This run uses the IHP SG13G2 PDK with a modified .lib file. The gates' delay, capacitance and power values were changed, so the results differ from those of the original IHP SG13G2. The other PDK files (.lef, .gds, wire RC) are unchanged.

$ cat config.mk
export PLATFORM = ihp-sg13g2
export DESIGN_NAME = dsec_sequencer
export DESIGN_NICKNAME = d
export VERILOG_FILES = /design/src/rtl/dsec_sequencer.sv
export SDC_FILE = /design/constraint.sdc
export NUM_CORES = 1
export LEC_CHECK = 0
export BUFFER_PORTS_ARGS = -buffer_cell sg13g2_buf_2
export CAP_MARGIN = 20
export CORE_MARGIN = 17
export CORE_UTILIZATION = 46
export CTS_BUF_LIST = sg13g2_buf_4 sg13g2_buf_8 sg13g2_buf_16
export DETAILED_ROUTE_END_ITERATION = 6
export GPL_ROUTABILITY_DRIVEN = 0
export HOLD_SLACK_MARGIN = 0.03
export LIB_FILES = /design/modified/sg13g2_stdcell_typ_1p20V_25C.lib
export PLACE_DENSITY = 0.73
export SYNTH_ARGS = -nofsm -noshare
export SYNTH_HDL_FRONTEND = slang
export SYNTH_SLANG_ARGS = --single-unit
$ cat constraint.sdc
create_clock -name clk -period 2.7 [get_ports clk]
set_input_delay 0.405 -clock clk [delete_from_list [all_inputs] [get_ports clk]]
set_output_delay 0.405 -clock clk [all_outputs]
set_load 0.005 [all_outputs]
$ cat src/rtl/dsec_sequencer.sv
`default_nettype none
// ============================================================================
// Module      : dsec_sequencer
// Description : Block-level sequencer for the DSEC top level. It hands each
//               accepted input block to the compression core and then to the
//               encryption core, and holds the result until the receiver
//               acknowledges it. It also gates key-configuration sessions and
//               latches a 64-bit error record on every entry to ERR.
//               Optional feature macro: DSEC_TIMEOUT_EN enables a per-stage
//               watchdog on COMP, ENCRY and OUT.
// Revision    : 1.0 - initial release
// ============================================================================
module dsec_sequencer #(
    parameter int KEY_WORDS      = 4,
    parameter int TIMEOUT_CYCLES = 1024
) (
    input  logic        clk,
    input  logic        rst,            // asynchronous, active-low
    input  logic        key_config,
    input  logic        key_word_valid,
    output logic        key_load,
    input  logic        in_valid,
    output logic        rdy,
    input  logic        comp_rdy,
    output logic        comp_start,
    input  logic        comp_done,
    input  logic        comp_err,
    input  logic        encry_rdy,
    output logic        encry_start,
    input  logic        encry_done,
    output logic        out_valid,
    input  logic        out_rcvd,
    output logic        stall,
    output logic        error,
    output logic [63:0] error_code,
    input  logic        err_clr,
    output logic [31:0] blk_count
);

    localparam logic [2:0] c_IDLE   = 3'd0;
    localparam logic [2:0] c_KEYCFG = 3'd1;
    localparam logic [2:0] c_COMP   = 3'd2;
    localparam logic [2:0] c_ENCRY  = 3'd3;
    localparam logic [2:0] c_OUT    = 3'd4;
    localparam logic [2:0] c_ERR    = 3'd5;

    localparam logic [7:0]  c_KEY_LAST = 8'(KEY_WORDS - 1);
    localparam logic [15:0] c_TO_LAST  = 16'(TIMEOUT_CYCLES - 1);

    // Reject parameter values the counters cannot represent.
    generate
        if ((KEY_WORDS < 1) || (KEY_WORDS > 255)) begin : g_bad_key_words
            $error("dsec_sequencer: KEY_WORDS must be in 1..255");
        end
        if ((TIMEOUT_CYCLES < 2) || (TIMEOUT_CYCLES > 65536)) begin : g_bad_timeout
            $error("dsec_sequencer: TIMEOUT_CYCLES must be in 2..65536");
        end
    endgenerate

    logic [2:0]  r_state;
    logic [2:0]  w_next;
    logic [7:0]  w_err_code;
    logic [7:0]  r_key_cnt;
    logic        r_comp_start;
    logic        r_encry_start;
    logic        r_out_valid;
    logic        r_error;
    logic [63:0] r_error_code;
    logic [31:0] r_blk_count;
    logic        w_rdy;
    logic        w_key_load;
    logic        w_stall;
    logic [7:0]  w_onehot;
    logic        w_key_last;
    logic        w_timeout;
    logic [15:0] w_stg_cnt;

    assign w_key_last = (r_key_cnt == c_KEY_LAST);

`ifdef DSEC_TIMEOUT_EN
    logic [15:0] r_stg_cnt;

    // Stage watchdog: restarts on every state change, counts while in a stage.
    always_ff @(posedge clk or negedge rst) begin
        if (!rst) begin
            r_stg_cnt <= 16'd0;
        end else if (w_next != r_state) begin
            r_stg_cnt <= 16'd0;
        end else if ((r_state == c_COMP) || (r_state == c_ENCRY) || (r_state == c_OUT)) begin
            r_stg_cnt <= r_stg_cnt + 16'd1;
        end
    end

    assign w_stg_cnt = r_stg_cnt;
    assign w_timeout = (r_stg_cnt == c_TO_LAST);
`else
    // Without the watchdog, stages wait indefinitely and the record field is zero.
    assign w_stg_cnt = 16'd0;
    assign w_timeout = 1'b0;
`endif

    // State register.
    always_ff @(posedge clk or negedge rst) begin
        if (!rst) begin
            r_state <= c_IDLE;
        end else begin
            r_state <= w_next;
        end
    end

    // Next-state logic; exit events take priority over the watchdog.
    always_comb begin
        w_next     = r_state;
        w_err_code = 8'h00;
        case (r_state)
            c_IDLE: begin
                if (key_config) begin
                    w_next = c_KEYCFG;
                end else if (in_valid && w_rdy) begin
                    w_next = c_COMP;
                end
            end
            c_KEYCFG: begin
                if (key_word_valid && w_key_last) begin
                    w_next = c_IDLE;
                end else if (!key_config) begin
                    w_next     = c_ERR;
                    w_err_code = 8'h02;
                end
            end
            c_COMP: begin
                if (comp_err) begin
                    w_next     = c_ERR;
                    w_err_code = 8'h01;
                end else if (comp_done) begin
                    w_next = c_ENCRY;
                end else if (w_timeout) begin
                    w_next     = c_ERR;
                    w_err_code = 8'h03;
                end
            end
            c_ENCRY: begin
                if (encry_done) begin
                    w_next = c_OUT;
                end else if (w_timeout) begin
                    w_next     = c_ERR;
                    w_err_code = 8'h04;
                end
            end
            c_OUT: begin
                if (out_rcvd) begin
                    w_next = c_IDLE;
                end else if (w_timeout) begin
                    w_next     = c_ERR;
                    w_err_code = 8'h05;
                end
            end
            c_ERR: begin
                if (err_clr) begin
                    w_next = c_IDLE;
                end
            end
            default: begin
                w_next = c_IDLE;
            end
        endcase
    end

    // Combinational outputs and the one-hot tag of the current state.
    always_comb begin
        w_rdy      = (r_state == c_IDLE) && comp_rdy && encry_rdy && !key_config;
        w_key_load = (r_state == c_KEYCFG) && key_word_valid;
        w_stall    = ((r_state == c_IDLE) && !in_valid) ||
                     (r_state == c_KEYCFG) ||
                     (r_state == c_ERR) ||
                     ((r_state == c_OUT) && !out_rcvd);
        case (r_state)
            c_IDLE:   w_onehot = 8'h01;
            c_KEYCFG: w_onehot = 8'h02;
            c_COMP:   w_onehot = 8'h04;
            c_ENCRY:  w_onehot = 8'h08;
            c_OUT:    w_onehot = 8'h10;
            default:  w_onehot = 8'h00;
        endcase
    end

    // Registered strobes/flags, error record capture and block counter.
    always_ff @(posedge clk or negedge rst) begin
        if (!rst) begin
            r_comp_start  <= 1'b0;
            r_encry_start <= 1'b0;
            r_out_valid   <= 1'b0;
            r_error       <= 1'b0;
            r_error_code  <= 64'd0;
            r_blk_count   <= 32'd0;
        end else begin
            r_comp_start  <= (w_next == c_COMP)  && (r_state != c_COMP);
            r_encry_start <= (w_next == c_ENCRY) && (r_state != c_ENCRY);
            r_out_valid   <= (w_next == c_OUT);
            r_error       <= (w_next == c_ERR);
            if ((w_next == c_ERR) && (r_state != c_ERR)) begin
                r_error_code <= {w_err_code, w_onehot, w_stg_cnt, r_blk_count};
            end
            if ((r_state == c_OUT) && out_rcvd) begin
                r_blk_count <= r_blk_count + 32'd1;
            end
        end
    end

    // Key word counter; any exit from KEYCFG starts the next session at zero.
    always_ff @(posedge clk or negedge rst) begin
        if (!rst) begin
            r_key_cnt <= 8'd0;
        end else if (r_state == c_KEYCFG) begin
            if (w_next != c_KEYCFG) begin
                r_key_cnt <= 8'd0;
            end else if (key_word_valid) begin
                r_key_cnt <= r_key_cnt + 8'd1;
            end
        end
    end

    assign rdy         = w_rdy;
    assign key_load    = w_key_load;
    assign stall       = w_stall;
    assign comp_start  = r_comp_start;
    assign encry_start = r_encry_start;
    assign out_valid   = r_out_valid;
    assign error       = r_error;
    assign error_code  = r_error_code;
    assign blk_count   = r_blk_count;

endmodule
`default_nettype wire
$ cat ihp-sg13g2_excerpts/config.mk
# From ihp-sg13g2/config.mk (excerpt)
# A value set with ?= is a default, which the design's own settings replace.
export DONT_USE_CELLS += \
sg13g2_lgcp_1 \
sg13g2_sighold \
sg13g2_slgcp_1 \
sg13g2_dfrbp_2
export IO_PLACER_V ?= Metal2
export IO_PLACER_H ?= Metal3
export CORE_MARGIN ?= 17.5
export PLACE_DENSITY ?= 0.65
export MIN_ROUTING_LAYER    ?= Metal2
export MAX_ROUTING_LAYER    ?= Metal5
$ cat ihp-sg13g2_excerpts/tech.lef
# From ihp-sg13g2/lef/sg13g2_tech.lef (excerpt)
LAYER Metal1
  TYPE ROUTING ;
  DIRECTION HORIZONTAL ;
  PITCH 0.42 ;
  WIDTH 0.16 ;
END Metal1
LAYER Metal2
  TYPE ROUTING ;
  DIRECTION VERTICAL ;
  PITCH 0.48 ;
  WIDTH 0.20 ;
END Metal2
LAYER Metal3
  TYPE ROUTING ;
  DIRECTION HORIZONTAL ;
  PITCH 0.42 ;
  WIDTH 0.20 ;
END Metal3
LAYER Metal4
  TYPE ROUTING ;
  DIRECTION VERTICAL ;
  PITCH 0.48 ;
  WIDTH 0.20 ;
END Metal4
LAYER Metal5
  TYPE ROUTING ;
  DIRECTION HORIZONTAL ;
  PITCH 0.42 ;
  WIDTH 0.20 ;
END Metal5
# From ihp-sg13g2/lef/sg13g2_stdcell.lef (excerpt)
SITE CoreSite
  CLASS CORE ;
  SIZE 0.48 BY 3.78 ;
END CoreSite
$ cat ihp-sg13g2_excerpts/setRC.tcl
# From ihp-sg13g2/setRC.tcl (excerpt)
# Resistance in kohm and capacitance in pF, per um of wire. Final timing uses extracted values instead.
set_layer_rc -layer Metal2 -resistance 2.53519E-03 -capacitance 1.69121E-04
set_layer_rc -layer Metal3 -resistance 1.54329E-03 -capacitance 1.82832E-04
set_layer_rc -layer Metal4 -resistance 6.31424E-04 -capacitance 1.66454E-04
set_layer_rc -layer Metal5 -resistance 6.84051E-04 -capacitance 8.57431E-05
set_wire_rc -signal -resistance 2.07259E-03 -capacitance 1.73072E-04
set_wire_rc -clock -resistance 2.48603E-03 -capacitance 1.44812E-04
$ cat ihp-sg13g2_excerpts/modified/cells.lib
/* Modified .lib (not the original IHP SG13G2 values) */
/* Excerpt of the modified library that the flow read. It holds, for a selection of cell families,
   the type with the most instances after synthesis of run 1. It also covers part of the worst setup
   path after layout of run 1. Some of that path's arcs have their delay table, with only the index
   points near the path's slews and loads. Of an arc's conditions, only those that set its delay on
   the path are kept. The other tables are samples, cut to their first index points. Other cells,
   attributes and tables are omitted. */
/* /design/modified/sg13g2_stdcell_typ_1p20V_25C.lib (modified) */
library (sg13g2_stdcell_typ_1p20V_25C) {
  delay_model : table_lookup;
  capacitive_load_unit (1,pf);
  leakage_power_unit : "1pW";
  time_unit : "1ns";
  voltage_unit : "1V";
  nom_voltage : 1.2;
  power_lut_template (POWER_7x7ds1) {
    variable_1 : input_transition_time;
    variable_2 : total_output_net_capacitance;
  }
  lu_table_template (TIMING_DELAY_7x7ds1) {
    variable_1 : input_net_transition;
    variable_2 : total_output_net_capacitance;
  }
  power_lut_template (passive_POWER_7x1ds1) {
    variable_1 : input_transition_time;
  }
  cell (sg13g2_a21oi_1) {
    area : 9.072;
    cell_leakage_power : 80.1339;
    pin (Y) {
      direction : "output";
      function : "!((A1*A2)+B1)";
      timing () {
        related_pin : "A1";
        timing_sense : negative_unate;
        timing_type : combinational;
        cell_rise (TIMING_DELAY_7x7ds1) {
          index_1 ("0.0186, 0.0966");
          index_2 ("0.001, 0.0234, 0.039");
          values ( \
            "0.0802164, 0.305582, 0.459539", \
            "0.124228, 0.361087, 0.515768" \
          );
        }
      }
    }
    pin (A1) {
      direction : "input";
      capacitance : 0.0039181;
    }
    pin (A2) {
      direction : "input";
      capacitance : 0.00396434;
    }
    pin (B1) {
      direction : "input";
      capacitance : 0.00374178;
    }
  }
  cell (sg13g2_and3_1) {
    area : 12.7008;
    cell_leakage_power : 109.996;
    pin (X) {
      direction : "output";
      function : "(A*B*C)";
      timing () {
        related_pin : "A";
        timing_sense : positive_unate;
        timing_type : combinational;
        cell_rise (TIMING_DELAY_7x7ds1) {
          index_1 ("0.0186, 0.0966");
          index_2 ("0.001, 0.0234");
          values ( \
            "0.0925974, 0.170473", \
            "0.125351, 0.203753" \
          );
        }
      }
    }
    pin (A) {
      direction : "input";
      capacitance : 0.00311894;
    }
    pin (B) {
      direction : "input";
      capacitance : 0.00309272;
    }
    pin (C) {
      direction : "input";
      capacitance : 0.00310265;
    }
  }
  cell (sg13g2_buf_1) {
    area : 7.2576;
    cell_leakage_power : 54.0553;
    pin (X) {
      direction : "output";
      function : "A";
      timing () {
        related_pin : "A";
        timing_sense : positive_unate;
        timing_type : combinational;
        cell_rise (TIMING_DELAY_7x7ds1) {
          index_1 ("0.0966, 0.174");
          index_2 ("0.001, 0.0234, 0.039");
          values ( \
            "0.093761, 0.168628, 0.217949", \
            "0.11728, 0.19298, 0.242208" \
          );
        }
      }
    }
    pin (A) {
      direction : "input";
      capacitance : 0.00233129;
    }
  }
  cell (sg13g2_buf_2) {
    area : 9.072;
    pin (X) {
      direction : "output";
      function : "A";
      timing () {
        related_pin : "A";
        timing_sense : positive_unate;
        timing_type : combinational;
        cell_rise (TIMING_DELAY_7x7ds1) {
          index_1 ("0.174, 0.3294, 0.6408");
          index_2 ("0.0468, 0.078");
          values ( \
            "0.215185, 0.264661", \
            "0.25958, 0.30825", \
            "0.325156, 0.373316" \
          );
        }
      }
    }
    pin (A) {
      direction : "input";
      capacitance : 0.00269784;
    }
  }
  cell (sg13g2_dfrbpq_1) {
    area : 48.9888;
    cell_leakage_power : 234.837;
    pin (Q) {
      direction : "output";
      function : "IQ";
      timing () {
        related_pin : "CLK";
        timing_sense : non_unate;
        timing_type : rising_edge;
        cell_fall (TIMING_DELAY_7x7ds1) {
          index_1 ("0.0186, 0.0966");
          index_2 ("0.0234, 0.039, 0.0648");
          values ( \
            "0.246759, 0.287603, 0.355014", \
            "0.291287, 0.332292, 0.399667" \
          );
        }
      }
    }
    pin (CLK) {
      direction : "input";
      capacitance : 0.00362828;
      internal_power () {
        rise_power (passive_POWER_7x1ds1) {
          index_1 ("0.0186, 0.0966, 0.174");
          values ( \
            "0.0183377, 0.0176964, 0.0177403" \
          );
        }
      }
    }
    pin (D) {
      direction : "input";
      capacitance : 0.0018597;
    }
    pin (RESET_B) {
      direction : "input";
      capacitance : 0.00666352;
    }
    ff (IQ,IQN) {
      clear : "RESET_B'";
      clocked_on : "CLK";
      next_state : "D";
    }
  }
  cell (sg13g2_inv_1) {
    area : 5.4432;
    cell_leakage_power : 41.5821;
    pin (Y) {
      direction : "output";
      function : "!(A)";
      timing () {
        related_pin : "A";
        timing_sense : negative_unate;
        timing_type : combinational;
        cell_rise (TIMING_DELAY_7x7ds1) {
          index_1 ("0.0186, 0.0966");
          index_2 ("0.001, 0.0234");
          values ( \
            "0.0185082, 0.0764072", \
            "0.0358501, 0.114641" \
          );
        }
      }
    }
    pin (A) {
      direction : "input";
      capacitance : 0.00352696;
    }
  }
  cell (sg13g2_mux2_1) {
    area : 18.144;
    cell_leakage_power : 160.12;
    pin (X) {
      direction : "output";
      function : "(!S*A0)+(S*A1)";
      timing () {
        related_pin : "S";
        timing_sense : negative_unate;
        timing_type : combinational;
        when : "(A0 * !A1)";
        cell_fall (TIMING_DELAY_7x7ds1) {
          index_1 ("0.0966, 0.174, 0.3294");
          index_2 ("0.001, 0.0234");
          values ( \
            "0.158233, 0.218957", \
            "0.177805, 0.238421", \
            "0.205879, 0.266582" \
          );
        }
      }
      internal_power () {
        related_pin : "S";
        rise_power (POWER_7x7ds1) {
          index_1 ("0.0186, 0.0966, 0.174");
          index_2 ("0.001, 0.0234, 0.039");
          values ( \
            "0.016792, 0.0174961, 0.017547", \
            "0.016623, 0.0172915, 0.0173995", \
            "0.0165653, 0.0171028, 0.0172167" \
          );
        }
      }
    }
    pin (A0) {
      direction : "input";
      capacitance : 0.00291958;
    }
    pin (A1) {
      direction : "input";
      capacitance : 0.00302884;
    }
    pin (S) {
      direction : "input";
      capacitance : 0.00530283;
    }
  }
  cell (sg13g2_nand2_1) {
    area : 7.2576;
    cell_leakage_power : 46.31;
    pin (Y) {
      direction : "output";
      function : "!(A*B)";
      timing () {
        related_pin : "B";
        timing_sense : negative_unate;
        timing_type : combinational;
        cell_fall (TIMING_DELAY_7x7ds1) {
          index_1 ("0.174, 0.3294");
          index_2 ("0.001, 0.0234");
          values ( \
            "0.0835875, 0.221886", \
            "0.104336, 0.279772" \
          );
        }
      }
    }
    pin (A) {
      direction : "input";
      capacitance : 0.00372285;
    }
    pin (B) {
      direction : "input";
      capacitance : 0.00384177;
    }
  }
  cell (sg13g2_nor2_1) {
    area : 7.2576;
    pin (Y) {
      direction : "output";
      function : "!(A+B)";
      timing () {
        related_pin : "A";
        timing_sense : negative_unate;
        timing_type : combinational;
        cell_rise (TIMING_DELAY_7x7ds1) {
          index_1 ("0.0966, 0.174");
          index_2 ("0.001, 0.0234");
          values ( \
            "0.0708594, 0.220363", \
            "0.0847454, 0.249692" \
          );
        }
      }
    }
    pin (A) {
      direction : "input";
      capacitance : 0.0031319;
    }
    pin (B) {
      direction : "input";
      capacitance : 0.00300663;
    }
  }
  cell (sg13g2_nor2b_1) {
    area : 9.072;
    cell_leakage_power : 57.3135;
    pin (Y) {
      direction : "output";
      function : "!(A+!B_N)";
    }
    pin (A) {
      direction : "input";
      capacitance : 0.00301118;
    }
    pin (B_N) {
      direction : "input";
      capacitance : 0.00233391;
    }
  }
  cell (sg13g2_o21ai_1) {
    area : 9.072;
    cell_leakage_power : 60.7872;
    pin (Y) {
      direction : "output";
      function : "!((A1+A2)*B1)";
      timing () {
        related_pin : "A1";
        timing_sense : negative_unate;
        timing_type : combinational;
        cell_fall (TIMING_DELAY_7x7ds1) {
          index_1 ("0.3294, 0.6408");
          index_2 ("0.001, 0.0234");
          values ( \
            "0.107011, 0.244367", \
            "0.132088, 0.31532" \
          );
        }
      }
    }
    pin (A1) {
      direction : "input";
      capacitance : 0.00337155;
    }
    pin (A2) {
      direction : "input";
      capacitance : 0.0033406;
    }
    pin (B1) {
      direction : "input";
      capacitance : 0.00320963;
    }
  }
  cell (sg13g2_or2_1) {
    area : 9.072;
    cell_leakage_power : 56.2985;
    pin (X) {
      direction : "output";
      function : "(A+B)";
      timing () {
        related_pin : "A";
        timing_sense : positive_unate;
        timing_type : combinational;
        cell_rise (TIMING_DELAY_7x7ds1) {
          index_1 ("0.0186, 0.0966, 0.174");
          index_2 ("0.001, 0.0234");
          values ( \
            "0.0873684, 0.189629", \
            "0.144972, 0.248043", \
            "0.18212, 0.286539" \
          );
        }
      }
    }
    pin (A) {
      direction : "input";
      capacitance : 0.00298719;
    }
    pin (B) {
      direction : "input";
      capacitance : 0.00277952;
    }
  }
  cell (sg13g2_tielo) {
    area : 7.2576;
    cell_leakage_power : 31.8164;
    pin (L_LO) {
      direction : "output";
      function : "0";
    }
  }
  cell (sg13g2_xnor2_1) {
    area : 14.5152;
    cell_leakage_power : 101.279;
    pin (Y) {
      direction : "output";
      function : "!(A^B)";
      timing () {
        related_pin : "A";
        timing_sense : non_unate;
        timing_type : combinational;
        cell_rise (TIMING_DELAY_7x7ds1) {
          index_1 ("0.0186, 0.0966");
          index_2 ("0.001, 0.0234");
          values ( \
            "0.0674512, 0.231155", \
            "0.101603, 0.271043" \
          );
        }
      }
      internal_power () {
        related_pin : "B";
        rise_power (POWER_7x7ds1) {
          index_1 ("0.0186, 0.0966");
          index_2 ("0.001, 0.0234, 0.039");
          values ( \
            "0.0124093, 0.0123577, 0.0120762", \
            "0.0118833, 0.0121292, 0.0120694" \
          );
        }
      }
    }
    pin (A) {
      direction : "input";
      capacitance : 0.00646506;
    }
    pin (B) {
      direction : "input";
      capacitance : 0.00585156;
    }
  }
}
Results with the modified .lib:
After elaboration in Yosys (flattened, before gate mapping)
Index checks and enable logic that the tools add are counted.
{ "word_totals": {"register_bits": 95, "latchBits": 0, "mem_bits_rw": 0, "romBits": 0, "output_inout_bits": 103, "wordCells": 62, "memories": 0} }
{ "classes": {"add_sub_neg": 2, "mul": 0, "div_mod_pow": 0, "order_cmp": 0, "n_eq_ne": 14, "shift": 0, "mux": 17, "bitwise_logic": 0, "n_reduce_logical": 21} }
{ "op_table": {"columns": ["cell", "count"], "rows": [
  ["32-bit by 1-bit adder with 32-bit output, second input constant", 1],
  ["3-bit 2-to-1 mux", 9],
  ["5-bit one-hot mux with 5 select lines", 1],
  ["3-bit one-hot mux with 6 select lines", 1],
  ["8-bit 2-to-1 mux", 2],
  ["3-bit by 2-bit equality test with 1-bit output, second input constant", 4],
  ["3-bit equality test, second input constant", 4],
  ["1-bit logical AND", 12],
  ["8-bit by 1-bit adder with 8-bit output, second input constant", 1],
  ["8-bit by 2-bit equality test with 1-bit output, second input constant", 1],
  ["3-bit by 2-bit inequality test with 1-bit output, second input constant", 2],
  ["2-bit 2-to-1 mux", 2],
  ["2-bit one-hot mux with 2 select lines", 1],
  ["3-bit by 1-bit equality test with 1-bit output, second input constant", 1],
  ["1-bit logical NOT", 3],
  ["3-bit logical NOT", 1],
  ["1-bit logical OR", 3],
  ["3-bit by 1-bit inequality test with 1-bit output, second input constant", 1],
  ["3-bit inequality test, second input constant", 1],
  ["2-bit AND reduction", 1],
  ["2-bit nonzero test", 1],
  ["1-bit 2-to-1 mux", 1]
]} }

Logic depth before layout (Yosys ltp)
Gate-level depths: netlist of run 1.
{ "depth": {"ltp_word": 11, "ltp_mapped": 9, "ltp_nobuf": 6} }

Worst setup path before layout of run 1
Ideal clock, no wire load.
{ "synth_path": {"path_kind": "input to register", "start": "in out_rcvd", "end": "reg r_blk_count[31], in the netlist blk_count[31]", "setup_time_ns": 0.150, "arrival_ns": 1.892, "slack_ns": 0.657, "path_stages": 6, "path_buffers": 0, "path_cell_list": "nand2b_1 > nor4_2 > nand4_1 > nor4_2 > nand4_1 > xnor2_1"} }
{ "synth_between": {"elab_chain_cells": 1} }
{ "synth_lines": {"columns": ["item", "line_no", "text"], "rows": [
  ["start: declaration", "32", "input logic out_rcvd,"],
  ["1-bit logical AND", "204", "if ((r_state == c_OUT) && out_rcvd) begin"],
  ["end signal: assignment", "205", "r_blk_count <= r_blk_count + 32'd1;"],
  ["end: declaration", "69", "logic [31:0] r_blk_count;"]
]} }
Every way passes these cells.
A chain may end at the register's enable or synchronous reset.

Worst setup path in the final report of run 1
{ "layout_path": {"start": "reg r_state[1]", "end": "reg r_error_code[22], in the netlist error_code[22]"} }
{ "layout_between": {"elab_chain_cells": 10} }
{ "layout_lines": {"columns": ["item", "line_no", "text"], "rows": [
  ["start: declaration", "60", "logic [2:0] r_state;"],
  ["start signal: assignment", "105", "r_state <= c_IDLE;"],
  ["start signal: assignment", "107", "r_state <= w_next;"],
  ["3-bit logical NOT", "115, 171", null],
  ["1-bit logical AND (3 in a row)", "171", "w_rdy = (r_state == c_IDLE) && comp_rdy && encry_rdy && !key_config;"],
  ["1-bit logical AND", "119", "end else if (in_valid && w_rdy) begin"],
  ["3-bit 2-to-1 mux", "119", null],
  ["3-bit 2-to-1 mux", "117", "if (key_config) begin"],
  ["3-bit one-hot mux with 6 select lines", "115", "case (r_state)"],
  ["3-bit equality test", "201", "if ((w_next == c_ERR) && (r_state != c_ERR)) begin"],
  ["1-bit logical AND *", "201", null],
  ["end signal: assignment", "202", "r_error_code <= {w_err_code, w_onehot, w_stg_cnt, r_blk_count};"],
  ["end: declaration", "68", "logic [63:0] r_error_code;"]
]} }
Every way passes the cells marked *; elsewhere a longest branch is shown, timed or not.

Use of the excerpt's cells after synthesis of run 1
{ "synth_cells_by_type": {"columns": ["cell_type", "count", "total_area_um2"], "rows": [
  ["dfrbpq_1", 86, 4213.0],
  ["mux2_1", 33, 598.8],
  ["buf_1", 28, 203.2],
  ["xnor2_1", 25, 362.9],
  ["nand2_1", 24, 174.2],
  ["inv_1", 19, 103.4],
  ["o21ai_1", 18, 163.3],
  ["nor2b_1", 12, 108.9],
  ["nor2_1", 9, 65.3],
  ["and3_1", 8, 101.6],
  ["a21oi_1", 4, 36.3],
  ["or2_1", 4, 36.3],
  ["buf_2", 3, 27.2],
  ["tielo", 1, 7.3],
  ["types not in the excerpt (14)", 65, 742.0],
  ["all cells", 339, 6943.6]
]} }

Worst setup path after layout of run 1, arc by arc
Extracted parasitics: loads include the wires, and delays are computed at the effective capacitance, not at the whole load.
{ "layout_path_start": {"path_kind": "register to register", "launch_clock_arrival_ns": 0.5286} }
{ "layout_arcs": {"columns": ["cell_type", "arc", "edges", "wire_delay_in_ns", "in_slew_ns", "load_pF", "cell_delay_ns"], "rows": [
  ["dfrbpq_1", "CLK -> Q", "rise -> fall", 0.0000, 0.0438, 0.0290, 0.2757],
  ["nor2_1", "A -> Y", "fall -> rise", 0.0004, 0.1116, 0.0207, 0.2076],
  ["nand2_1", "B -> Y", "rise -> fall", 0.0002, 0.2055, 0.0219, 0.2240],
  ["nor3_1", "B -> Y", "fall -> rise", 0.0001, 0.1910, 0.0242, 0.3642],
  ["o21ai_1", "A1 -> Y", "rise -> fall", 0.0004, 0.3574, 0.0039, 0.1274],
  ["nor2_1", "B -> Y", "fall -> rise", 0.0000, 0.0789, 0.0250, 0.2202],
  ["buf_2", "A -> X", "rise -> rise", 0.0003, 0.2351, 0.0631, 0.2577],
  ["buf_1", "A -> X", "rise -> rise", 0.0010, 0.1537, 0.0383, 0.2334],
  ["mux2_1", "S -> X", "rise -> fall", 0.0002, 0.1825, 0.0040, 0.1876]
]} }
{ "layout_path_end": {"arrival_ns": 2.6290, "required_time_ns": 3.0978, "slack_ns": 0.4688} }

Results with the modified .lib:
==> results of run 1 <==
-- registers in the layout, summed over array words and instances (netlist names) --
name,flops
encry_start,1
comp_start,1
blk_count,32
r_state,3
out_valid,1
error_code,39
r_key_cnt,8
error,1
-- through the flow --
stage | worst slack, ns | total power [uW] | std cells | utilization [%] | cell area, sq um
CTS | 0.433 | 5800 | 471 | 59.1 | 8750
global placement | 0.519 | 4020 | 444 | 53.1 | 7870
detailed placement | 0.440 | 4030 | 444 | 53.1 | 7870
global route | 0.276 | 5930 | 471 | 59.1 | 8750
finish | 0.469 | 5770 | 471 | 59.1 | 8750
floorplan | 0.657 | 3800 | 363 | - | 7120
-- routing by layer --
layer | vias to the layer above | GRT usage (%)
Metal3 | 39 | 11.2
Metal5 | - | 0
Metal4 | 0 | 0
Metal2 | 1227 | 17.7
Metal1 | 1431 | -
-- power by group through the flow --
stage / Sequential, uW / Clock (uW) / Combinational (uW)
after floorplan: 3260 / 0 / 535
after global placement: 3280 / 0 / 738
after detailed placement: 3280 / 0 / 751
after CTS: 3240 / 1810 / 752
after global routing: 3260 / 1870 / 807
final: 3240 / 1780 / 745
-- how the worst max path moves through the flow --
stage	endpoint	cells after the start
CTS	error_code[22]$_DFFE_PN0P_	8
global placement	blk_count[31]$_DFFE_PN0P_	7
detailed placement	blk_count[31]$_DFFE_PN0P_	7
global route	error_code[22]$_DFFE_PN0P_	8
finish	error_code[22]$_DFFE_PN0P_	8
floorplan	blk_count[31]$_DFFE_PN0P_	6
-- critical path, cell delays in order (launching register included) --
cell	delay [ns]
dfrbpq_1	0.28
nor2_1	0.21
nand2_1	0.22
nor3_1	0.36
o21ai_1	0.13
nor2_1	0.22
buf_2	0.26
buf_1	0.23
mux2_1	0.19
-- synth_stat cells --
master    number  area (sq um)
o21ai_1       18           163
inv_1         19           103
nor2_1         9          65.3
tielo          1          7.26
nand4_1        9          98.0
nor3_2         1          16.3
a22oi_1        3          32.5
buf_2          3          27.2
a21o_1         2          25.4
nor4_1         2          21.8
and4_1         2          29.0
and3_1         8           102
mux2_1        33           599
nand3_1       13           118
nor2b_1       12           109
buf_1         28           203
xnor2_1       25           363
nor4_2         3          65.3
nand3b_1       4          50.8
nand2_1       24           174
a221oi_1       1          14.5
nor3_1         9          81.6
or2_1          4          36.3
xor2_1         8           116
dfrbpq_1      86          4210
a21oi_1        4          36.3
and2_1         5          45.4
nand2b_1       3          27.2
-- cell families after synthesis --
| group | synth area share (%) |
|---|---|
| xor+xnor | 6.90 |
| flops | 60.7 |
| mux | 8.62 |
| simple gates | 15.0 |
| compound gates | 3.92 |
| buf+inv | 4.81 |
| other cells | 0.105 |
-- layout make-up --
class                   count  area (sq um)  area share, %
clock buffers              27           885           10.1
inverters                  19           103           1.18
multi-input cells         202          2390           27.3
flip-flops and latches     86          4210           48.1
tie cells                  25           181           2.07
repair buffers            112           980           11.2
-- cells in the final DEF, fill, tap and decap left out, types with 4 or more instances in the layout --
cell type,Yosys,routed
buf_2,3,92
dfrbpq_1,86,86
mux2_1,33,33
xnor2_1,25,25
tielo,1,25
nand2_1,24,24
buf_1,28,20
inv_1,19,19
o21ai_1,18,18
buf_16,0,16
nand3_1,13,13
nor2b_1,12,12
buf_4,0,11
nor2_1,9,9
nand4_1,9,9
nor3_1,9,9
and3_1,8,8
xor2_1,8,8
and2_1,5,5
nand3b_1,4,4
or2_1,4,4
a21oi_1,4,4
==> summary.md, run 1 <==
| Metric | Value |
|---|---|
| Metal4 routed WL | `186 microns` |
| Core Footprint | `14,800 sq um` |
| Pins over their fanout limit | `1` |
| Relative slew slack | `83.1%` |
| Worst reg2reg startpoint | `r_state[1]$_DFF_PN0_` |
| Synthesized instance count | `339` |
| Fraction of the yosys area taken by sequential cells | `60.7%` |
| Standard-cell rows | `32` |
| Start point of the critical path | `r_state[1]$_DFF_PN0_` |
| Share of the clock period used by the worst path after layout | `82.6%` |
| Worst Tran Pin Value | `0.424 ns` |
| Category of the worst setup path launch point | `register` |
| Number of antenna violations at the first check in global routing | `0` |
| Count of pins over their slew limit | `0` |
| Routed length per placed instance | `26.6 microns` |
| Mean Syn Cell Area | `20.5 sq um` |
| Maximum fanout encountered on the critical timing path | `8` |
| End of the worst register-to-register path | `error_code[22]$_DFFE_PN0P_` |
| Worst setup EP type | `register` |
| Post-route minimum period | `2.23 ns` |
| Power per standard cell area | `659 nW/um^2` |
| Number of clock buffers inserted by TritonCTS | `17` |
| IR Drop Worst-Case VDD | `11.8 mV` |
| Outcome | `complete, but fails checks` |
| Detail Placement HPWL | `9.68 mm` |
| Max-cap viol count | `0` |
| Number of primary I/O pins | `115` |
| Worst EP arrival | `2.63 ns` |
| Worst Clk Skew | `0.00547 ns` |
| Setup TNS after final layout | `0 ns` |
| Total setup violations reported at the end of the flow | `0` |
| Power Internal | `4940 uW` |
| Cell at the root of the clock tree | `buf_4` |
| Worst-skew pair later-pin latency | `0.53 ns` |
| Distinct cell type count after synthesis | `28` |
| Reg2reg setup slack | `0.47 ns` |
| Max frequency | `448 MHz` |
| Clock Sinks | `86` |
| Count of H-tree levels built during CTS | `4` |
| FF+latch count, synth | `86` |
| Wire length of the first global-routing pass | `19.7 mm` |
| Type of the setup path with the least slack | `register to register` |
| Vertical extent of the die | `157 microns` |
| Combinational share of power | `12.9%` |
| Number of cell instances on the worst register-to-register path | `8` |
| Longest Clk Path Bufs | `2` |
| Resize count post-CTS | `0` |
| Number of buffers inserted by port buffering | `89` |
| Number of global-route vias before repair | `2,939` |
| Standby leakage power | `0.236 uW` |
| Final Hold Slack | `0.140 ns` |
| Yosys warnings | `1` |
| Synth-to-layout area growth | `26.1%` |
| Largest net degree at the start of global routing | `17` |
| Effective utilization at floorplan | `46.9%` |
| Number of filler instances in the final layout | `756` |
| Number of detailed-routing iterations run before antenna repair | `4` |
| Chip Width | `157 microns` |
| Worst hold endpoint | `blk_count[0]$_DFFE_PN0P_` |
| Clock network power share | `30.9%` |
| Required arrival time at the worst endpoint | `3.10 ns` |
| Share of final-layout standard cells stronger than drive strength 1 | `26.1%` |
| Total Nets Final | `475` |
| Clock tree from TritonCTS | `built` |
| Part of the total power dissipated in sequential elements | `56.2%` |
| Metal3 wire length | `5.71 mm` |
| Clock input transition at the sequential cells of the worst setup and hold paths | `0.04 ns` |
| Global Route Usage Sum | `7.06%` |
| Hold Path Class | `input pin to register` |
| Number of antenna repair diodes | `0` |
| CTS hold repair buffers | `0` |
| Grt ovf | `0` |
| Switching Share | `14.4%` |
| Unrepaired setup endpoints after global routing | `false` |
| Final hold violation count | `0` |
| Cell area after synthesis | `6940 sq um` |
| Hold-critical path depth | `3` |
| Number of violations reported at the end of detailed-routing iteration 0 | `92` |
| Launch point of the worst hold path | `out_rcvd` |
| DIE AREA | `24,600 sq um` |
| Routed length on Metal2 | `6.61 mm` |
| Number of well taps | `0` |
| Total wirelength of the detailed-routed design | `12.5 mm` |
| Post-detailed-route count of antenna-violating nets | `0` |
| DRC violations left | `0` |
| Uppermost metal layer occupied by signal nets | `Metal4` |
| Via count normalized by instance count | `5.73` |
| Routed via count | `2,697` |
| Sw Pwr | `831 uW` |
| Setup Fix Bufs, Post-CTS | `0` |
| Failing checks | `fanout limit` |
No activity file was read; power rests on OpenSTA's default activity.
==> inputs of run 2 (changes only) <==
==> constraint.sdc (replaced) <==
create_clock -name clk -period 2.1 [get_ports clk]
set_input_delay 0.315 -clock clk [delete_from_list [all_inputs] [get_ports clk]]
set_output_delay 0.315 -clock clk [all_outputs]
set_load 0.005 [all_outputs]
Results with the modified .lib:
==> run 2 against run 1 <==
The flow still finishes with violations (fanout limit). Sequential share of layout area is 0.59 points lower. Clock-buffer cell count stayed put. Final area is 1.2% higher. Die area stayed put. Utilization is 0.74 points higher. Maximum frequency is 14% higher. Hold slack worse by 0.068 ns. Cell count is 1.9% higher. Clock skew is 0.0027 ns higher. First-iteration DRC count is 67% higher. Largest cell class unchanged. Setup slack worse by 0.33 ns. Register-to-register slack worse by 0.33 ns.
==> summary.md, run 2 (synthesis gave the netlist of run 1 again) <==
| Metric | Value |
|---|---|
| Crit-path cells | `nand3b_1 -> nor4_2 -> nand4_1 -> buf_4 -> buf_2 -> nor3_2 -> nand4_1 -> xnor2_1` |
| Type of the setup path with the least slack | `register to register` |
| Number of cell instances on the worst register-to-register path | `8` |
| Total wirelength of the detailed-routed design | `12.7 mm` |
| Pins over their fanout limit | `1` |
| Worst setup EP type | `register` |
| Power per standard cell area | `847 nW/um^2` |
| DRC violations left | `0` |
| Standard-cell rows | `32` |
| Number of antenna repair diodes | `0` |
| Final hold violation count | `0` |
| Core Footprint | `14,800 sq um` |
| Setup TNS after final layout | `0 ns` |
| Routed via count | `2,696` |
| Number of violations reported at the end of detailed-routing iteration 0 | `154` |
| Number of primary I/O pins | `115` |
| Worst-skew pair later-pin latency | `0.54 ns` |
| Hold Path Class | `input pin to register` |
| Logic depth of the worst path, buffers included | `8` |
| Synth-to-layout area growth | `27.6%` |
| Worst EP arrival | `2.35 ns` |
| Flip-flop count of the largest register after layout | `39` |
| Number of well taps | `0` |
| Biggest cell delay along the critical path | `0.30 ns` |
| Number of filler instances in the final layout | `725` |
| DIE AREA | `24,600 sq um` |
| Crit path buffers/inverters | `2` |
| Number of clock buffers inserted by TritonCTS | `17` |
| Number of detailed-routing iterations run before antenna repair | `4` |
| IR Drop Worst-Case VDD | `9.19 mV` |
| Outcome | `complete, but fails checks` |
| Count of H-tree levels built during CTS | `4` |
| Maximum fanout encountered on the critical timing path | `6` |
| Post-route minimum period | `1.96 ns` |
| Most common cell after layout, fill and taps aside | `buf_2` |
| Total Nets Final | `484` |
| Number of global-route vias before repair | `2,916` |
| Clock input transition at the sequential cells of the worst setup and hold paths | `0.04 ns` |
| Worst Tran Pin Value | `0.402 ns` |
| Wire length of the first global-routing pass | `19.7 mm` |
| Share of the core filled with cells | `59.9%` |
| Category of the worst setup path launch point | `register` |
| CTS hold repair buffers | `0` |
| Clock tree from TritonCTS | `built` |
| Largest net degree at the start of global routing | `17` |
| Global Route Usage Sum | `7.17%` |
| Max-cap viol count | `0` |
| Standby leakage power | `0.235 uW` |
| Vertical extent of the die | `157 microns` |
| Cell mode on critical path | `nand4_1` |
| Clock Sinks | `86` |
| Count of pins over their slew limit | `0` |
| Detail Placement HPWL | `9.85 mm` |
| Chip Width | `157 microns` |
| Longest Clk Path Bufs | `2` |
| Worst Clk Skew | `0.00818 ns` |
| Gate family responsible for the most delay along the worst path | `simple AND/OR/NAND/NOR gates` |
| Via count normalized by instance count | `5.62` |
| Most frequent cells in the layout | `buf_2, dfrbpq_1, mux2_1, xnor2_1, tielo` |
| Effective utilization at floorplan | `46.9%` |
| Number of buffers inserted by port buffering | `89` |
| Slowest library cell on the worst path | `dfrbpq_1` |
| Relative slew slack | `83.9%` |
| Total setup violations reported at the end of the flow | `0` |
| Hold-critical path depth | `3` |
| Grt ovf | `0` |
| Post-detailed-route count of antenna-violating nets | `0` |
| Number of antenna violations at the first check in global routing | `0` |
| Cell at the root of the clock tree | `buf_4` |
| Share of the clock period used by the worst path after layout | `93.3%` |
| Share of final-layout standard cells stronger than drive strength 1 | `26.9%` |
| Failing checks | `fanout limit` |
| Required arrival time at the worst endpoint | `2.49 ns` |
| Max frequency | `510 MHz` |
| Routed length per placed instance | `26.5 microns` |
run 2: cell types whose count changed in the layout (fill, tap and decap cells not counted), sizes merged:
cell / previous run / this run
buf: 139 / 148
run 2: final timing paths:
check                                            from                    endpoint  slack (ns)
hold / removal                               out_rcvd    blk_count[0]$_DFFE_PN0P_        0.07
max in group asynchronous                         rst  error_code[16]$_DFFE_PN0P_        1.35
hold reg to reg            error_code[48]$_DFFE_PN0P_  error_code[48]$_DFFE_PN0P_        0.33
setup / recovery                 r_state[2]$_DFF_PN0_   blk_count[19]$_DFFE_PN0P_        0.14
min in group asynchronous                         rst   blk_count[31]$_DFFE_PN0P_        0.08
setup reg to reg                 r_state[2]$_DFF_PN0_   blk_count[19]$_DFFE_PN0P_        0.14
run 2: cell type report:
| class | instances | area, sq um | area share, % |
|---|---|---|---|
| sequential | 86 | 4210 | 47.5 |
| multi-input combinational | 202 | 2390 | 27.0 |
| timing repair buffer | 121 | 1090 | 12.2 |
| clock buffer | 27 | 885 | 9.99 |
| tie | 25 | 181 | 2.05 |
| inverter | 19 | 103 | 1.17 |
run 2: timing repair:
action / 4_1_cts / 5_1_grt
setup buffers: 1 / 2
gates resized for setup: 2 / 3
pin swaps: 0 / 2
endpoints found under the setup margin: 8 / 43
run 2: routing by layer:
metal   track usage [%]  wire [microns]  vias up  share of wire (%)
Metal5                0               0        -                  0
Metal4                0             211        0                1.7
Metal3             11.3            5590       38                 44
Metal2             18.1            6900     1209                 54
Metal1                -               -     1449                  -
run 2: worst reg2reg max path, delay by kind of cell, from the launching register on:
family | cells | stage delay [ns]
buffers and inverters | 2 | 0.26
flip-flops | 1 | 0.30
AND/OR/NAND/NOR | 5 | 1.11
XOR/XNOR | 1 | 0.16
run 2: stage by stage:
step                      hold slack [ns]  worst slack [ns]  power, uW  instances  cell area [sq um]
after floorplan                     0.311             0.123       4890        363               7120
after global placement              0.312             0.101       5200        450               7930
after detailed placement            0.319            0.0371       5230        450               7930
after CTS                          0.0472            0.0330       7520        478               8830
after global routing               0.0509          -0.00356       7700        480               8860
final                              0.0723             0.140       7500        480               8860
run 2: power breakdown:
| group | switching (uW) | total [uW] | internal (uW) |
|---|---|---|---|
| clock | 583 | 2300 | 1720 |
| sequential | 95.4 | 4160 | 4070 |
| combinational | 414 | 1040 | 625 |
| total | 1090 | 7500 | 6410 |
==> inputs of run 3 (changes only) <==
==> constraint.sdc (replaced) <==
create_clock -name clk -period 2.06 [get_ports clk]
set_input_delay 0.309 -clock clk [delete_from_list [all_inputs] [get_ports clk]]
set_output_delay 0.309 -clock clk [all_outputs]
set_load 0.005 [all_outputs]
Results with the modified .lib:
==> run 3 against run 2 <==
The flow still finishes with violations (fanout limit). Critical path type unchanged. Sequential share of layout area shrank 0.34 points. Critical path depth is the same. Highest routed layer unchanged. Non-clock buffer count grew 9. First-iteration DRC count shrank 33%. Combinational power is essentially flat.
==> summary.md, run 3 (synthesis gave the netlist of run 1 again) <==
| Metric | Value |
|---|---|
| Outcome | `complete, but fails checks` |
| Failing checks | `fanout limit` |
| Pins over their fanout limit | `1` |
| Vertical extent of the die | `157 microns` |
| Worst reg2reg startpoint | `r_state[1]$_DFF_PN0_` |
| Standby leakage power | `0.232 uW` |
| Cell at the root of the clock tree | `buf_4` |
| Clock Sinks | `86` |
| Via count normalized by instance count | `5.45` |
| End of the worst register-to-register path | `error_code[6]$_DFFE_PN0P_` |
| Post-detailed-route count of antenna-violating nets | `0` |
| Total setup violations reported at the end of the flow | `0` |
| Worst setup EP type | `register` |
| Routed length on Metal2 | `6.80 mm` |
| Share of the clock period used by the worst path after layout | `94.2%` |
| Routed length per placed instance | `25.4 microns` |
| Most common cell after layout, fill and taps aside | `buf_2` |
| Flip-flop count of the largest register after layout | `39` |
| Count of pins over their slew limit | `0` |
| Number of global-route vias before repair | `2,937` |
| Start point of the critical path | `r_state[1]$_DFF_PN0_` |
| Crit-path cells | `nor2b_1 -> a22oi_1 -> nand2_1 -> o21ai_1 -> nor2_1 -> buf_2 -> buf_2 -> mux2_1` |
| DRC violations left | `0` |
| Worst EP arrival | `2.34 ns` |
| Post-route worst setup slack | `0.120 ns` |
| Worst-skew pair later-pin latency | `0.53 ns` |
| Count of H-tree levels built during CTS | `4` |
| DIE AREA | `24,600 sq um` |
| Total Nets Final | `493` |
| Share of final-layout standard cells stronger than drive strength 1 | `26.2%` |
| Reg2reg setup slack | `0.12 ns` |
| Max frequency | `516 MHz` |
| Clock input transition at the sequential cells of the worst setup and hold paths | `0.04 ns` |
| Final Hold Slack | `0.0559 ns` |
| Clock network power share | `30.6%` |
| Detail Placement HPWL | `9.75 mm` |
| Core Footprint | `14,800 sq um` |
| Required arrival time at the worst endpoint | `2.46 ns` |
| Type of the setup path with the least slack | `register to register` |
| Relative slew slack | `83.8%` |
| Metal4 routed WL | `76 microns` |
| Global Route Usage Sum | `7.10%` |
| Largest net degree at the start of global routing | `17` |
| Post-route minimum period | `1.94 ns` |
| Slowest library cell on the worst path | `a22oi_1` |
| Total power consumption of the routed design | `7630 uW` |
| Chip Width | `157 microns` |
| Power per standard cell area | `855 nW/um^2` |
| Number of clock buffers inserted by TritonCTS | `17` |
| IR Drop Worst-Case VDD | `9.85 mV` |
| Biggest cell delay along the critical path | `0.31 ns` |
| Power Internal | `6530 uW` |
| Number of placed instances, taps included | `452` |
| Category of the worst setup path launch point | `register` |
| Hold Path Class | `input pin to async pin` |
| Cell mode on critical path | `buf_2` |
| Grt ovf | `0` |
| Clock tree from TritonCTS | `built` |
| Wire length of the first global-routing pass | `19.6 mm` |
| Worst Clk Skew | `0.00706 ns` |
| Number of buffers inserted by port buffering | `89` |
| Part of the total power dissipated in sequential elements | `55.7%` |
| Number of well taps | `0` |
| Longest Clk Path Bufs | `2` |
| Number of primary I/O pins | `115` |
| Share of the core filled with cells | `60.3%` |
| Most frequent cells in the layout | `buf_2, dfrbpq_1, mux2_1, buf_1` |
| Final hold violation count | `0` |
| Effective utilization at floorplan | `46.9%` |
| Worst Tran Pin Value | `0.406 ns` |
| Layout Cells excl Fill | `489` |
| Number of detailed-routing iterations run before antenna repair | `4` |
| Synth-to-layout area growth | `28.5%` |
| Number of antenna repair diodes | `0` |
| Combinational share of power | `13.8%` |
| Standard-cell rows | `32` |
| Maximum fanout encountered on the critical timing path | `8` |
| Metal3 wire length | `5.56 mm` |
| Total wirelength of the detailed-routed design | `12.4 mm` |
| Routed via count | `2,667` |
| Number of violations reported at the end of detailed-routing iteration 0 | `103` |
| Number of antenna violations at the first check in global routing | `0` |
| Switching Share | `14.3%` |
| Setup slack at placement | `0.0810 ns` |
| Sw Pwr | `1090 uW` |
| Number of cell instances on the worst register-to-register path | `8` |
| Number of filler instances in the final layout | `744` |
| Max-cap viol count | `0` |
[run 3: changes by cell type in the layout (fill, tap and decap cells not counted), sizes merged]
| cell | before | now |
|---|---|---|
| buf | 148 | 156 |
| dlygate4sd3 | 0 | 1 |
[run 3: worst max-delay path, delay by kind of cell, from the launching register on]
kind	cells	cell delay [ns]
AOI/OAI and AO/OA	2	0.38
buffers and inverters	2	0.40
DFF	1	0.30
muxes	1	0.18
and+or+nand+nor	3	0.55
[run 3: worst max-delay path by stage]
stage | slack [ns] | cells after the start | end
6_report | 0.12 | 8 | error_code[6]$_DFFE_PN0P_
4_1_cts | 0.02 | 4 | key_load
5_1_grt | -0.006 | 8 | error_code[6]$_DFFE_PN0P_
3_5_place_dp | 0.08 | 8 | blk_count[31]$_DFFE_PN0P_
2_1_floorplan | 0.08 | 6 | blk_count[31]$_DFFE_PN0P_
3_3_place_gp | 0.15 | 8 | blk_count[31]$_DFFE_PN0P_
[run 3: cell type report]
class	count	area (sq um)	share of cell area [%]
clock buffers	27	885	9.92
inverters	19	103	1.16
flip-flops and latches	86	4210	47.2
tie cells	25	181	2.03
repair buffers	130	1140	12.8
multi-input cells	202	2400	26.9
[run 3: through the flow]
stage | TNS [ns] | cell area (sq um)
2_1_floorplan | 0 | 7120
3_3_place_gp | 0 | 7950
3_5_place_dp | 0 | 7950
4_1_cts | 0 | 8830
5_1_grt | -0.00653 | 8930
6_report | 0 | 8930
[run 3: power by group through the flow]
stage               logic [uW]  clock network (uW)  registers (uW)
CTS                       1020                2370            4250
finish                    1050                2330            4240
global route              1130                2440            4270
global placement          1000                   0            4290
floorplan                  701                   0            4280
detailed placement        1020                   0            4300
[run 3: per-layer routing]
layer / track usage (%) / vias up / part of all wire [%]
Metal1: - / 1466 / -
Metal4: 0 / 0 / 0.61
Metal3: 11.3 / 20 / 45
Metal2: 17.8 / 1181 / 55
Metal5: 0 / - / 0
[run 3: what timing repair did]
action	in CTS	in global routing
hold buffers	0	1
setup endpoints to repair	0	26
gates resized for setup	0	2
setup buffers	0	9
hold endpoints to repair	0	1
